===== config.mk =====
export PLATFORM = asap7
export DESIGN_NAME = bcd_stopwatch_ctrl
export DESIGN_NICKNAME = d
export VERILOG_FILES = /design/src/rtl/bcd_stopwatch_ctrl.sv
export SDC_FILE = /design/constraint.sdc
export NUM_CORES = 1
export LEC_CHECK = 0
export BUFFER_PORTS_ARGS = -buffer_cell BUFx2_ASAP7_75t_R
export CORE_MARGIN = 1
export CORE_UTILIZATION = 45
export CORNER = BC
export CTS_BUF_LIST = BUFx2_ASAP7_75t_R BUFx4_ASAP7_75t_R BUFx8_ASAP7_75t_R
export CTS_CLUSTER_DIAMETER = 20
export DETAILED_ROUTE_END_ITERATION = 16
export GPL_TIMING_DRIVEN = 0
export HOLD_SLACK_MARGIN = 10.0
export PLACE_DENSITY = 0.68
export REMOVE_ABC_BUFFERS = 1
export SLEW_MARGIN = 40
export SYNTH_ARGS = -nofsm -noshare
export SYNTH_HDL_FRONTEND = slang
export SYNTH_SLANG_ARGS = --single-unit

===== constraint.sdc =====
# times in ps, capacitances in fF
create_clock -name ck -period 380 [get_ports ck]
set_input_delay 19 -clock ck [delete_from_list [all_inputs] [get_ports ck]]
set_output_delay 19 -clock ck [all_outputs]
set_load 2 [all_outputs]

===== src/rtl/bcd_stopwatch_ctrl.sv =====
//------------------------------------------------------------------------------
// Module      : bcd_stopwatch_ctrl
// Description : Controller for a 3-digit BCD stopwatch / countdown timer. It
//               runs a prescaled tick and a start/stop/clear state machine,
//               and handles preset load, lap capture and terminal count.
// Revision    : 1.0 - initial release
//------------------------------------------------------------------------------
`default_nettype none

module bcd_stopwatch_ctrl #(
    parameter int TICK_DIV = 10
) (
    input  logic       ck,
    input  logic       rs,
    input  logic       start,
    input  logic       stop,
    input  logic       clr,
    input  logic       dir,
    input  logic       load,
    input  logic [3:0] pre2,
    input  logic [3:0] pre1,
    input  logic [3:0] pre0,
    input  logic       lap,
    output logic [3:0] bcd2,
    output logic [3:0] bcd1,
    output logic [3:0] bcd0,
    output logic [3:0] lap2,
    output logic [3:0] lap1,
    output logic [3:0] lap0,
    output logic       running,
    output logic       done,
    output logic [1:0] state
);

    localparam int              c_PW        = (TICK_DIV > 1) ? $clog2(TICK_DIV) : 1;
    localparam logic [c_PW-1:0] c_PRESC_MAX = c_PW'(TICK_DIV - 1);
    localparam logic [c_PW-1:0] c_PRESC_ONE = c_PW'(1);
    localparam logic [11:0]     c_TERM_UP   = 12'h999;
    localparam logic [11:0]     c_TERM_DN   = 12'h000;

    typedef enum logic [1:0] {
        S_IDLE  = 2'b00,
        S_RUN   = 2'b01,
        S_PAUSE = 2'b10,
        S_DONE  = 2'b11
    } state_t;

    state_t          r_state_q, w_state_d;
    logic [11:0]     r_cnt_q,   w_cnt_d;
    logic [11:0]     r_lap_q,   w_lap_d;
    logic [c_PW-1:0] r_presc_q, w_presc_d;
    logic            r_dir_q,   w_dir_d;
    logic            r_run_q,   w_run_d;
    logic            r_done_q,  w_done_d;

    logic [11:0]     w_cnt_next;
    logic [11:0]     w_term_run;
    logic [11:0]     w_term_start;
    logic            w_tick;

    // One BCD step up or down, each digit wrapping within 0-9 with carry/borrow.
    function automatic logic [11:0] bcd_step(input logic [11:0] v, input logic down);
        logic [3:0] h;
        logic [3:0] t;
        logic [3:0] u;
        h = v[11:8];
        t = v[7:4];
        u = v[3:0];
        if (!down) begin
            if (u >= 4'd9) begin
                u = 4'd0;
                if (t >= 4'd9) begin
                    t = 4'd0;
                    h = (h >= 4'd9) ? 4'd0 : h + 4'd1;
                end else begin
                    t = t + 4'd1;
                end
            end else begin
                u = u + 4'd1;
            end
        end else begin
            if (u == 4'd0) begin
                u = 4'd9;
                if (t == 4'd0) begin
                    t = 4'd9;
                    h = (h == 4'd0) ? 4'd9 : h - 4'd1;
                end else begin
                    t = t - 4'd1;
                end
            end else begin
                u = u - 4'd1;
            end
        end
        return {h, t, u};
    endfunction

    function automatic logic [3:0] clamp9(input logic [3:0] d);
        return (d > 4'd9) ? 4'd9 : d;
    endfunction

    assign w_cnt_next   = bcd_step(r_cnt_q, r_dir_q);
    assign w_term_run   = r_dir_q ? c_TERM_DN : c_TERM_UP;
    assign w_term_start = dir     ? c_TERM_DN : c_TERM_UP;
    assign w_tick       = (r_state_q == S_RUN) && (r_presc_q == c_PRESC_MAX);

    always_comb begin
        w_state_d = r_state_q;
        w_cnt_d   = r_cnt_q;
        w_lap_d   = r_lap_q;
        w_presc_d = r_presc_q;
        w_dir_d   = r_dir_q;

        // Lap samples the count as it stood before any same-cycle tick.
        if (lap && ((r_state_q == S_RUN) || (r_state_q == S_PAUSE))) begin
            w_lap_d = r_cnt_q;
        end

        case (r_state_q)
            S_IDLE: begin
                if (clr) begin
                    w_cnt_d   = 12'h000;
                    w_presc_d = '0;
                end else if (!stop && start) begin
                    if (r_cnt_q != w_term_start) begin
                        w_dir_d   = dir;
                        w_presc_d = '0;
                        w_state_d = S_RUN;
                    end
                end else if (!stop && load) begin
                    w_cnt_d = {clamp9(pre2), clamp9(pre1), clamp9(pre0)};
                end
            end
            S_RUN: begin
                if (clr) begin
                    w_cnt_d   = 12'h000;
                    w_presc_d = '0;
                    w_state_d = S_IDLE;
                end else if (stop) begin
                    // Pausing wins over a coincident tick; prescaler keeps its phase.
                    w_state_d = S_PAUSE;
                end else if (w_tick) begin
                    w_presc_d = '0;
                    w_cnt_d   = w_cnt_next;
                    if (w_cnt_next == w_term_run) begin
                        w_state_d = S_DONE;
                    end
                end else begin
                    w_presc_d = r_presc_q + c_PRESC_ONE;
                end
            end
            S_PAUSE: begin
                if (clr) begin
                    w_cnt_d   = 12'h000;
                    w_presc_d = '0;
                    w_state_d = S_IDLE;
                end else if (!stop && start) begin
                    w_state_d = S_RUN;
                end
            end
            S_DONE: begin
                if (clr) begin
                    w_cnt_d   = 12'h000;
                    w_presc_d = '0;
                    w_state_d = S_IDLE;
                end
            end
            default: begin
                w_state_d = S_IDLE;
            end
        endcase

        w_run_d  = (w_state_d == S_RUN);
        w_done_d = (w_state_d == S_DONE) && (r_state_q != S_DONE);
    end

    always_ff @(posedge ck) begin
        if (rs) begin
            r_state_q <= S_IDLE;
            r_cnt_q   <= 12'h000;
            r_lap_q   <= 12'h000;
            r_presc_q <= '0;
            r_dir_q   <= 1'b0;
            r_run_q   <= 1'b0;
            r_done_q  <= 1'b0;
        end else begin
            r_state_q <= w_state_d;
            r_cnt_q   <= w_cnt_d;
            r_lap_q   <= w_lap_d;
            r_presc_q <= w_presc_d;
            r_dir_q   <= w_dir_d;
            r_run_q   <= w_run_d;
            r_done_q  <= w_done_d;
        end
    end

    assign bcd2    = r_cnt_q[11:8];
    assign bcd1    = r_cnt_q[7:4];
    assign bcd0    = r_cnt_q[3:0];
    assign lap2    = r_lap_q[11:8];
    assign lap1    = r_lap_q[7:4];
    assign lap0    = r_lap_q[3:0];
    assign running = r_run_q;
    assign done    = r_done_q;
    assign state   = r_state_q;

endmodule

`default_nettype wire


# Word level (Yosys, flattened, before mapping)
# Cells that the tools add are included.
[totals] inputBits=20 word_cells=99 reg_bits=33
[classes] muxes=47 n_reduce_logical=15 add_sub_neg=7 bitwise=1 n_eq_ne=16 n_lt_le_gt_ge=6
[op_table] operator="two-way mux 12 bit" count=9
[op_table] operator="two-way mux 4 bit" count=25
[op_table] operator="case mux 12 bit (3 select lines)" count=1
[op_table] operator="two-way mux 2 bit" count=10
[op_table] operator="inequality test 3 bit (second input constant)" count=6
[op_table] operator="adder 4 x 1 -> 4 bit (second input constant)" count=4
[op_table] operator="== test 12 bit" count=1
[op_table] operator="greater-or-equal comparator 4 bit (second input constant)" count=3
[op_table] operator="> comparator 4 bit (second input constant)" count=3
[op_table] operator="zero test 4 bit" count=3
[op_table] operator="inequality test 12 bit" count=1
[op_table] operator="case mux 4 bit (3 select lines)" count=1
[op_table] operator="subtractor 4 x 1 -> 4 bit (second input constant)" count=3
[op_table] operator="case mux 2 bit (4 select lines)" count=1
[op_table] operator="AND reduction 4 bit" count=2
[op_table] operator="== test 2 bit (second input constant)" count=3
[op_table] operator="logical AND 1 bit" count=5
[op_table] operator="AND reduction 5 bit" count=1
[op_table] operator="== test 2 x 1 -> 1 bit (second input constant)" count=2
[op_table] operator="== test 4 bit (second input constant)" count=1
[op_table] operator="zero test 2 bit" count=1
[op_table] operator="inequality test 2 x 1 -> 1 bit (second input constant)" count=1
[op_table] operator="inequality test 2 bit (second input constant)" count=1
[op_table] operator="OR reduction 2 bit" count=1
[op_table] operator="other kinds (3)" count=3

# Depth between registers and ports, before layout
# Gate-level depths: netlist of the first run.
[logic_depth] depth_word=13 depth_mapped=9

# Worst setup path after synthesis of the first run
# OpenSTA, ideal clock, no wires.
[synth_path] path_kind="reg-to-reg" startpoint="reg r_cnt_q[3]" endpoint="reg r_done_q (netlist: done)" t_arrival_ps=228.5 period_less_slack_ps=243.7 n_path_buf=1 setup_time_ps=15.2 setup_slack_ps=136.3 path_stages_with_launch=9 path_cell_list="DFFHQNx1 AND4x1 BUFx6f AOI211x1 NOR2x1 AND5x1 AND5x1 AO32x1 OA211x2"
[synth_between] elab_chain_len=11 word_cells_on_any_way=25 classes_between="2 x add/sub; 1 x order compare; 3 x eq/ne; 17 x mux; 2 x reduce/logical"
[synth_lines] element="start, declared" line_no="49" rtl="logic [11:0] r_cnt_q, w_cnt_d;"
[synth_lines] element="start signal, assigned" line_no="187" rtl="r_cnt_q <= w_cnt_d;"
[synth_lines] element="adder 4 x 1 -> 4 bit (tied with other cells)" line_no="79" rtl="u = u + 4'd1;"
[synth_lines] element="two-way mux 4 bit, on equally long branches" line_no="70, 82"
[synth_lines] element="two-way mux 4 bit" line_no="69" rtl="if (!down) begin"
[synth_lines] element="== test 12 bit" line_no="144" rtl="if (w_cnt_next == w_term_run) begin"
[synth_lines] element="two-way mux 2 bit" line_no="144"
[synth_lines] element="two-way mux 2 bit" line_no="141" rtl="end else if (w_tick) begin"
[synth_lines] element="two-way mux 2 bit" line_no="138" rtl="end else if (stop) begin"
[synth_lines] element="two-way mux 2 bit" line_no="134" rtl="if (clr) begin"
[synth_lines] element="case mux 2 bit (4 select lines) (*)" line_no="118" rtl="case (r_state_q)"
[synth_lines] element="== test 2 bit (*)" line_no="173" rtl="w_done_d = (w_state_d == S_DONE) && (r_state_q != S_DONE);"
[synth_lines] element="logical AND 1 bit (*)" line_no="173"
[synth_lines] element="end signal, assigned" line_no="192" rtl="r_done_q <= w_done_d;"
[synth_lines] element="end, declared" line_no="54" rtl="logic r_done_q, w_done_d;"
# Mark *: on every way between the ends. The rest lies on a longest branch, timed or not.
# A chain may end at the register's enable or synchronous reset.

# Final worst setup path of the first run
[layout_path] startpoint="reg r_dir_q" endpoint="reg r_done_q (netlist: done)"
[layout_between] elab_chain_len=9 word_cells_on_any_way=12 classes_between="2 x eq/ne; 9 x mux; 1 x reduce/logical"
[layout_lines] element="start, declared" line_no="52" rtl="logic r_dir_q, w_dir_d;"
[layout_lines] element="start signal, assigned" line_no="190" rtl="r_dir_q <= w_dir_d;"
[layout_lines] element="two-way mux 4 bit / two-way mux 12 bit (equally long branches)" line_no="69, 102"
[layout_lines] element="== test 12 bit (*)" line_no="144"
[layout_lines] element="two-way mux 2 bit (*)" line_no="144"
[layout_lines] element="two-way mux 2 bit (*)" line_no="141"
[layout_lines] element="two-way mux 2 bit (*)" line_no="138"
[layout_lines] element="two-way mux 2 bit (*)" line_no="134"
[layout_lines] element="case mux 2 bit (4 select lines) (*)" line_no="118"
[layout_lines] element="== test 2 bit (*)" line_no="173"
[layout_lines] element="logical AND 1 bit (*)" line_no="173"
# Marked as above.

==> results of run 1 <==
[registers in the layout, summed over array words and instances, names as in the netlist]
register	flops
running	1
r_presc_q	4
r_cnt_q	12
r_dir_q	1
done	1
r_lap_q	12
state	2
[power by group through the flow]
| stage | Clock (W) | Sequential (W) | Combinational, W |
|---|---|---|---|
| 2_1_floorplan | 0 | 0.000158 | 0.0000905 |
| 3_3_place_gp | 0 | 0.000160 | 0.000113 |
| 3_5_place_dp | 0 | 0.000160 | 0.000113 |
| 4_1_cts | 0.0000842 | 0.000155 | 0.000116 |
| 5_1_grt | 0.0000881 | 0.000156 | 0.000122 |
| 6_report | 0.0000840 | 0.000155 | 0.000116 |
[cell families after synthesis]
family                 after synthesis
AND/OR/NAND/NOR                    100
flip-flops                          33
XOR/XNOR                             5
buffers and inverters               71
AO/OA/AOI/OAI                      128
[path summary, 6_finish.rpt]
check	from	end	slack [ps]	depth (start not counted)
worst min register to register	r_presc_q[2]	r_presc_q[2]	53	2
worst max register to register	r_dir_q	done	37	7
worst max-delay path	r_dir_q	done	37	7
worst min-delay path	pre1[2]	r_cnt_q[6]	11	4
[worst min-delay path, delay by kind of cell]
kind	cells	cell delay [ps]
AO/OA/AOI/OAI	2	26
buffers and inverters	2	18
[layout by cell type (no fill, tap or decap), types with 7 or more instances in the layout]
master and n:
OR2x2 7, AO21x1 45, NAND2x1 13, OA211x2 31, AND2x2 11, BUFx2 63, AND3x1 22, OR3x1 13
INVx1 40, NOR2x1 10, DFFHQNx1 33, AND4x1 8, OA21x2 12, OR4x1 7
[repair_timing]
| action | in CTS | in global routing |
|---|---|---|
| hold endpoints to repair | 12 | 1 |
| hold buffers | 10 | 1 |
| gates resized for setup | 0 | 0 |
[per-layer routing]
metal | global-route usage | up-vias | part of all wire
M6 | 0 | 0 | 0.0023
M5 | 0.01865 | 4 | 0.026
M1 | - | 1298 | -
M7 | 0 | - | 0
M4 | 0.02506 | 37 | 0.11
M2 | 0.2001 | 1695 | 0.40
M3 | 0.1636 | 193 | 0.46
[layout make-up]
| type | instances | area, sq um |
|---|---|---|
| multi-input cells | 233 | 25.21 |
| flip-flops and latches | 33 | 9.623 |
| clock buffers | 6 | 0.5395 |
| clock inverters | 2 | 0.1604 |
| inverters | 43 | 1.925 |
| fillers | 489 | 41.60 |
| repair buffers | 58 | 4.228 |
| well taps | 68 | 1.983 |
[metrics by stage]
stage / setup WS [ps] / instance area, sq um / hold slack [ps]
after floorplan: 75.58 / 36.76 / 13.73
after global placement: 36.59 / 42.17 / 39.96
after detailed placement: 37.68 / 42.17 / 40.01
after CTS: 41.29 / 43.59 / 10.12
after global routing: 29.93 / 43.67 / 10.44
final: 36.77 / 43.67 / 10.71
==> flow_summary.yaml, run 1 <==
run_status:
  status: "complete, no violations"
global_routing:
  overflow: 0
  grt_max_degree: 25
  grt_pass1_wl_um: 1399
  grt_pass1_vias: 2996
  grtUsageTotal: 0.08379
synth:
  ys.flop_type: "DFFHQNx1"
  synth_top_area_frac: 0.2454
  synth-xor-area-share: 0.02045
  synthArstFlopShare: 0
  synth_area_sq_um: 39.21
  yosysTopAreaCell: "DFFHQNx1"
  synth.yosys.seq_area_share: 0.2454
  synthAdderAreaFrac: 0
  synth.most_common_cell: "AO21x1"
  synthTopCellsByCount: "AO21x1 (45), INVx1 (40), DFFHQNx1 (33)"
  synthTopCellsByArea: "DFFHQNx1 (25%), AO21x1 (10%), OA211x2 (9.2%)"
  netlist-cell-type-count: 37
  synth_comb_area_leader: "compound AO/OA/AOI/OAI gates"
  synth_compound_area_frac: 0.3786
  synthCells: 337
  synth_seq_cells: 33
  yosysWarningCount: 1
  avgSynthCellArea_sq_um: 0.1163
  synth-simple-area-share: 0.2440
clock_network:
  path_clk_slew_ps: 27
  htree_levels: 2
  cts_tree: "done"
  clockRootBuffer: "BUFx2"
  numCtsBuffers: 5
  clk_latency_ps: 40
  cts_setup_buffers: 0
  cts_sinks: 33
  cts_buffer_depth: 2
power:
  intPower_w: 0.0002295
  p_leak_nw: 27.05
  p_total_w: 0.0003552
  p_per_area_mw_per_mm2: 8133
  power.share.clock: 0.237
  peakVddDrop_v: 0.001870
  pwr-share-comb: 0.327
  power_frac_seq: 0.437
  power_switching_w: 0.0001257
  netSwitchingFraction: 0.3539
detailed_routing:
  vias: 3227
  drc: 0
  routedWlPerCell_um: 1.926
  ant_nets: 0
  dr_wl_m3_um: 395
  m4_length_um: 95
  m2_length_um: 339
  drtIter0Drc: 127
  routed_wl_um: 853
  dr.pass1.iters: 4
  via_per_inst: 7.284
sta:
  finalCritPeriodShare: 0.9032
  fin_setup_tns_ps: 0
  fin_worst_skew_ps: 3.864
  rsz0062_at_grt: "no"
  slew_viol_final: 0
  maxClockFrequency_mhz: 2914
  setup_viol: 0
  fin_crit_ps: 343.2
  worstMarginPinSlew_ps: 127.2
  max-slew-margin-rel: 0.6026
  hold_violations: 0
floorplan:
  dieArea_sq_um: 128.5
  ios: 48
  fp.coreArea_sq_um: 85.26
  floorplan.initialDensity: 0.4598
  dieHeight_um: 11.33
  num_rows: 34
  dieWidth_um: 11.33
critical_path:
  path_max_fanout: 20
  slowest_delay_ps: 91
  crit_slowest_cell: "DFFHQNx1"
  crit_type: "reg2reg"
  critPathBufInv: 1
  crit_arrival_ps: 377
  endpoint_kind: "register"
  path_delay_family: "compound AO/OA/AOI/OAI gates"
  startpoint_type: "register"
  worstPathCellList: "INVx1 > OA211x2 > AOI221x1 > AND5x1 > AND5x1 > AO32x1 > OA211x2"
  critPathRequiredTime_ps: 414
layout:
  post-route-util: 0.5121
  diodes: 0
  drive_gt1_frac: 0.3840
  final_nets: 394
  syn_to_final_growth_pct: 11.38
  layout.cells.non_filler: 443
placement:
  gp_congestion: 0.5725
  dpl.hpwl_um: 641.8
  dp.cells: 424
  port_buffers: 47
worst_hold_path:
  hold_path_class: "in2reg"
run:
  cap_violations: 0
(Power assumes the default switching activity.)
==> run 2: changes to the inputs <==
ABC_AREA = 1   (was default)
PLACE_DENSITY = 0.67   (was 0.68)
==> run 2 against run 1 <==
Against the previous run:
- final area rose by 14%
- clock-buffer cell count fell by 1
- critical path type unchanged
- worst setup slack improved by 3.3 ps
- register-to-register slack improved by 3 ps
- utilization fell by 1.7 points
- fmax rose by 0.96%
- sequential power rose by 3%
- via count rose by 5.8%
==> flow_summary.yaml, run 2 <==
detailed_routing:
  routed_wl_um: 915
  routedWlPerCell_um: 1.766
  vias: 3415
  via_per_inst: 6.593
  drtIter0Drc: 75
  m4_length_um: 87
  dr.pass1.iters: 6
  drc: 0
  m2_length_um: 381
  ant_nets: 0
  dr_wl_m3_um: 426
synth:
  avgSynthCellArea_sq_um: 0.1125
  synth.most_common_cell: "NAND2x1"
  synthTopCellsByCount: "NAND2x1 (66), INVx1 (58), NOR2x1 (37)"
  synthCells: 406
  synthTopCellsByArea: "DFFHQNx1 (21%), NAND2x1 (13%), AOI21x1 (8.4%)"
  ys.flop_type: "DFFHQNx1"
  synth_seq_cells: 33
  synth.yosys.seq_area_share: 0.2107
  synth_top_area_frac: 0.2107
  netlist-cell-type-count: 35
  synthArstFlopShare: 0
  synth_area_sq_um: 45.67
  yosysWarningCount: 1
  yosysTopAreaCell: "DFFHQNx1"
clock_network:
  numCtsBuffers: 5
  path_clk_slew_ps: 28
  htree_levels: 2
  clockRootBuffer: "BUFx2"
  clk_latency_ps: 40
  cts_sinks: 33
  cts_buffer_depth: 2
  cts_setup_buffers: 0
  cts_tree: "done"
global_routing:
  grtUsageTotal: 0.07841
  grt_max_degree: 25
  grt_pass1_vias: 3220
  overflow: 0
  grt_pass1_wl_um: 1522
sta:
  max-slew-margin-rel: 0.5223
  fin_crit_ps: 340.0
  maxClockFrequency_mhz: 2941
  finalCritPeriodShare: 0.8947
  rsz0062_at_grt: "no"
  worstMarginPinSlew_ps: 152.9
  slew_viol_final: 0
  fin_setup_tns_ps: 0
  setup_slack_ps: 40.03
  fin_worst_skew_ps: 4.240
  hold_violations: 0
  setup_viol: 0
placement:
  port_buffers: 47
  gp_congestion: 0.5772
  dpl_cell_area_sq_um: 48.57
  dpl.hpwl_um: 720.7
  post-place-ws_ps: 41.13
power:
  peakVddDrop_v: 0.002468
  intPower_w: 0.0002241
  netSwitchingFraction: 0.4289
  power_frac_seq: 0.407
  power.share.clock: 0.184
  pwr-share-comb: 0.409
  p_per_area_mw_per_mm2: 7893
  p_leak_nw: 30.40
  power_switching_w: 0.0001683
critical_path:
  crit_slowest_cell: "INVx1"
  worstPathCellList: "INVx1 > OAI21x1 > NOR2x1 > INVx1 > NAND2x1 > OAI21x1 > NOR2x1 > AOI21x1 > OAI21x1 > NAND2x1 > AOI21x1"
  crit_arrival_ps: 373
  path_max_fanout: 15
  startpoint_type: "register"
  critPathRequiredTime_ps: 413
  slowest_delay_ps: 95
  endpoint_kind: "register"
  critPathMostFrequentCell: "OAI21x1"
  crit_type: "reg2reg"
  r2r_slack_ps: 40
layout:
  reg_top3: "r_cnt_q (12), r_lap_q (12), r_presc_q (4)"
  final_nets: 463
  drive_gt1_frac: 0.2905
  final_cell_mix: "NAND2x1 (66), BUFx2 (60), INVx1 (58)"
  layout.cells.most_common: "NAND2x1"
  syn_to_final_growth_pct: 8.875
  postLayoutCellArea_sq_um: 49.72
  diodes: 0
floorplan:
  dieArea_sq_um: 145.8
  num_rows: 37
  fp.coreArea_sq_um: 100.3
  dieWidth_um: 12.07
  ios: 48
  floorplan.initialDensity: 0.4551
  dieHeight_um: 12.07
run:
  cap_violations: 0
run_status:
  status: "complete, no violations"
worst_hold_path:
  hold_path_class: "in2reg"
==> run 2: area by class of cell <==
type,instances,area (sq um)
fill,548,50.62
multi-input combinational,278,30.06
sequential,33,9.623
timing repair buffer,55,4.010
inverter,70,3.295
tap,74,2.158
clock buffer,5,0.3645
clock inverter,3,0.2041
==> run 2: power groups by stage <==
stage | sequential, W | combinational, W | clock [W]
after floorplan | 0.000162 | 0.000132 | 0
after global placement | 0.000165 | 0.000158 | 0
after detailed placement | 0.000165 | 0.000159 | 0
after CTS | 0.000160 | 0.000161 | 0.0000742
after global routing | 0.000161 | 0.000169 | 0.0000780
final | 0.000160 | 0.000160 | 0.0000724
==> run 2: routing by layer <==
metal | track usage | up-vias | share of wire
M7 | 0 | - | 0
M6 | 0 | 0 | 0
M5 | 0.01481 | 0 | 0.021
M4 | 0.02324 | 27 | 0.095
M3 | 0.1550 | 165 | 0.47
M2 | 0.1887 | 1827 | 0.42
M1 | - | 1396 | -
==> run 2: kinds of logic (layout without fill, tap and decap cells) <==
family / count (synthesis) / count (layout) / share of synthesized area
AND/OR/NAND/NOR: 149 / 149 / 0.3254
AO/OA/AOI/OAI: 123 / 123 / 0.3119
buffers and inverters: 95 / 133 / 0.1309
flip-flops: 33 / 33 / 0.2107
XOR/XNOR: 6 / 6 / 0.02107
==> run 2: per-stage QoR <==
step | power [W] | hold slack (ps) | utilization | cells
floorplan | 0.0002948 | 13.73 | - | 381
global placement | 0.0003226 | 41.56 | 0.4840 | 502
detailed placement | 0.0003234 | 41.62 | 0.4840 | 502
CTS | 0.0003947 | 10.12 | 0.4955 | 518
global route | 0.0004070 | 10.78 | 0.4955 | 518
finish | 0.0003924 | 11.10 | 0.4955 | 518
==> run 2: timing repair <==
action	in CTS	in global routing
hold buffers	8	0
resized for setup	0	0
hold endpoints to repair	13	0
==> run 2: worst max-delay path, delay by kind of cell, from the launching register on <==
family	cells	cell delay, ps
buffers and inverters	2	106
flip-flops	1	89
AO/OA/AOI/OAI	5	74
AND/OR/NAND/NOR	4	56
==> run 2: path summary, 6_finish.rpt <==
| kind | cells after the start | endpoint | start |
|---|---|---|---|
| setup / recovery | 11 | done | r_dir_q |
| hold reg to reg | 1 | r_presc_q[0] | r_presc_q[0] |
| setup reg to reg | 11 | done | r_dir_q |
| hold / removal | 4 | r_cnt_q[11] | pre2[3] |
==> run 3: changes to the inputs <==
==> constraint.sdc (replaced) <==
# times in ps, capacitances in fF
create_clock -name ck -period 380 [get_ports ck]
set_input_delay 76 -clock ck [delete_from_list [all_inputs] [get_ports ck]]
set_output_delay 76 -clock ck [all_outputs]
set_load 2 [all_outputs]
==> run 3 against run 2 <==
Against the previous run:
- clock skew grew 0.067 ps
- critical endpoint is now state[1]
- highest routed layer unchanged
- non-clock buffer count fell by 8
- worst setup slack gained 0.19 ps
- die area did not move
- wire length is 0.66% lower
- first-iteration DRC count shrank 5.3%
- largest power group unchanged
- sequential share of layout area up 0.23 points
- clock-buffer cell count unchanged
==> flow_summary.yaml, run 3 (synthesis results as in run 2) <==
run_status:
  status: "complete, no violations"
placement:
  port_buffers: 47
  post-place-ws_ps: 12.59
  dpl.hpwl_um: 720.7
  gp_congestion: 0.5772
  dpl_cell_area_sq_um: 48.57
critical_path:
  crit_arrival_ps: 372
  critPathRequiredTime_ps: 412
  startpoint_type: "register"
  path_max_fanout: 15
  r2r_slack_ps: 40
  crit_type: "reg2reg"
  endpoint_kind: "register"
clock_network:
  numCtsBuffers: 5
  htree_levels: 2
  cts_resized: 0
  clockRootBuffer: "BUFx2"
  cts_sinks: 33
  cts_setup_buffers: 0
  clk_latency_ps: 40
  path_clk_slew_ps: 28
  cts_buffer_depth: 2
  cts_tree: "done"
  ctsHoldBuffers: 0
floorplan:
  num_rows: 37
  ios: 48
  fp.coreArea_sq_um: 100.3
  dieHeight_um: 12.07
  dieWidth_um: 12.07
  floorplan.initialDensity: 0.4551
  dieArea_sq_um: 145.8
power:
  peakVddDrop_v: 0.002468
  p_per_area_mw_per_mm2: 7958
  p_leak_nw: 30.05
sta:
  max-slew-margin-rel: 0.5239
  worstMarginPinSlew_ps: 152.3
  fin_worst_skew_ps: 4.306
  setup_slack_ps: 40.21
  finalCritPeriodShare: 0.8942
  fin_setup_tns_ps: 0
  maxClockFrequency_mhz: 2943
  rsz0062_at_grt: "no"
  hold_slack_ps: 46.92
  hold_violations: 0
  slew_viol_final: 0
  setup_viol: 0
  fin_crit_ps: 339.8
global_routing:
  grt_max_degree: 25
  overflow: 0
  grt_pass1_vias: 3178
  grt_pass1_wl_um: 1505
  grtUsageTotal: 0.07760
run:
  cap_violations: 0
layout:
  diodes: 0
  final_nets: 455
  reg_top3: "r_cnt_q (12), r_lap_q (12), r_presc_q (4)"
  postLayoutCellArea_sq_um: 49.13
  final_cell_mix: "NAND2x1 (66), INVx1 (58), BUFx2 (52)"
  syn_to_final_growth_pct: 7.598
  layout.cells.most_common: "NAND2x1"
  drive_gt1_frac: 0.2775
detailed_routing:
  drtIter0Drc: 71
  via_per_inst: 6.690
  m4_length_um: 88
  m2_length_um: 374
  routedWlPerCell_um: 1.782
  ant_nets: 0
  vias: 3412
  top_layer: "M5"
  dr_wl_m3_um: 426
  routed_wl_um: 909
  drc: 0
  dr.pass1.iters: 4
worst_hold_path:
  hold_path_class: "reg2reg"
==> run 3: changes by cell type in the layout (fill, tap and decap cells not counted) <==
cell,change
BUFx2,-8
==> run 3: metal layers <==
| layer | vias to the layer above | track usage |
|---|---|---|
| M1 | 1380 | - |
| M6 | 0 | 0 |
| M3 | 173 | 0.1523 |
| M2 | 1833 | 0.1874 |
| M7 | - | 0 |
| M4 | 26 | 0.02297 |
| M5 | 0 | 0.01537 |
==> run 3: metrics by stage <==
stage	util	instances	total power, W
floorplan	-	381	0.0002948
global placement	0.4840	502	0.0003226
detailed placement	0.4840	502	0.0003234
CTS	0.4897	510	0.0003928
global route	0.4897	510	0.0004051
finish	0.4897	510	0.0003910
==> run 3: final cells by class <==
class	instances	area, sq um
Fill cell	548	51.21
Multi-Input combinational cell	278	30.06
Clock inverter	3	0.2041
Clock buffer	5	0.3645
Tap cell	74	2.158
Inverter	70	3.295
Sequential cell	33	9.623
Timing Repair Buffer	47	3.426
==> run 3: path summary, 6_finish.rpt <==
| check | startpoint | to | cells after the start |
|---|---|---|---|
| worst max register to register | r_dir_q | state[1] | 11 |
| worst max-delay path | r_dir_q | state[1] | 11 |
| worst min register to register | r_presc_q[0] | r_presc_q[0] | 1 |
| worst min-delay path | r_presc_q[0] | r_presc_q[0] | 1 |
==> run 3: worst max-delay path: stages, from the launching register on <==
cell and delay (ps):
DFFHQNx1 90, INVx1 95, OAI21x1 28, NOR2x1 21
INVx1 11, NAND2x1 13, OAI21x1 11, NOR2x1 10
AOI21x1 9, OAI21x1 15, NAND2x1 12, AOI21x1 11
==> run 3: where the power goes <==
group / total (W) / internal, W / switching, W
clock network: 0.0000728 / 0.0000216 / 0.0000512
registers: 0.000160 / 0.000140 / 0.0000196
logic: 0.000159 / 0.0000611 / 0.0000974
total: 0.000391 / 0.000223 / 0.000168
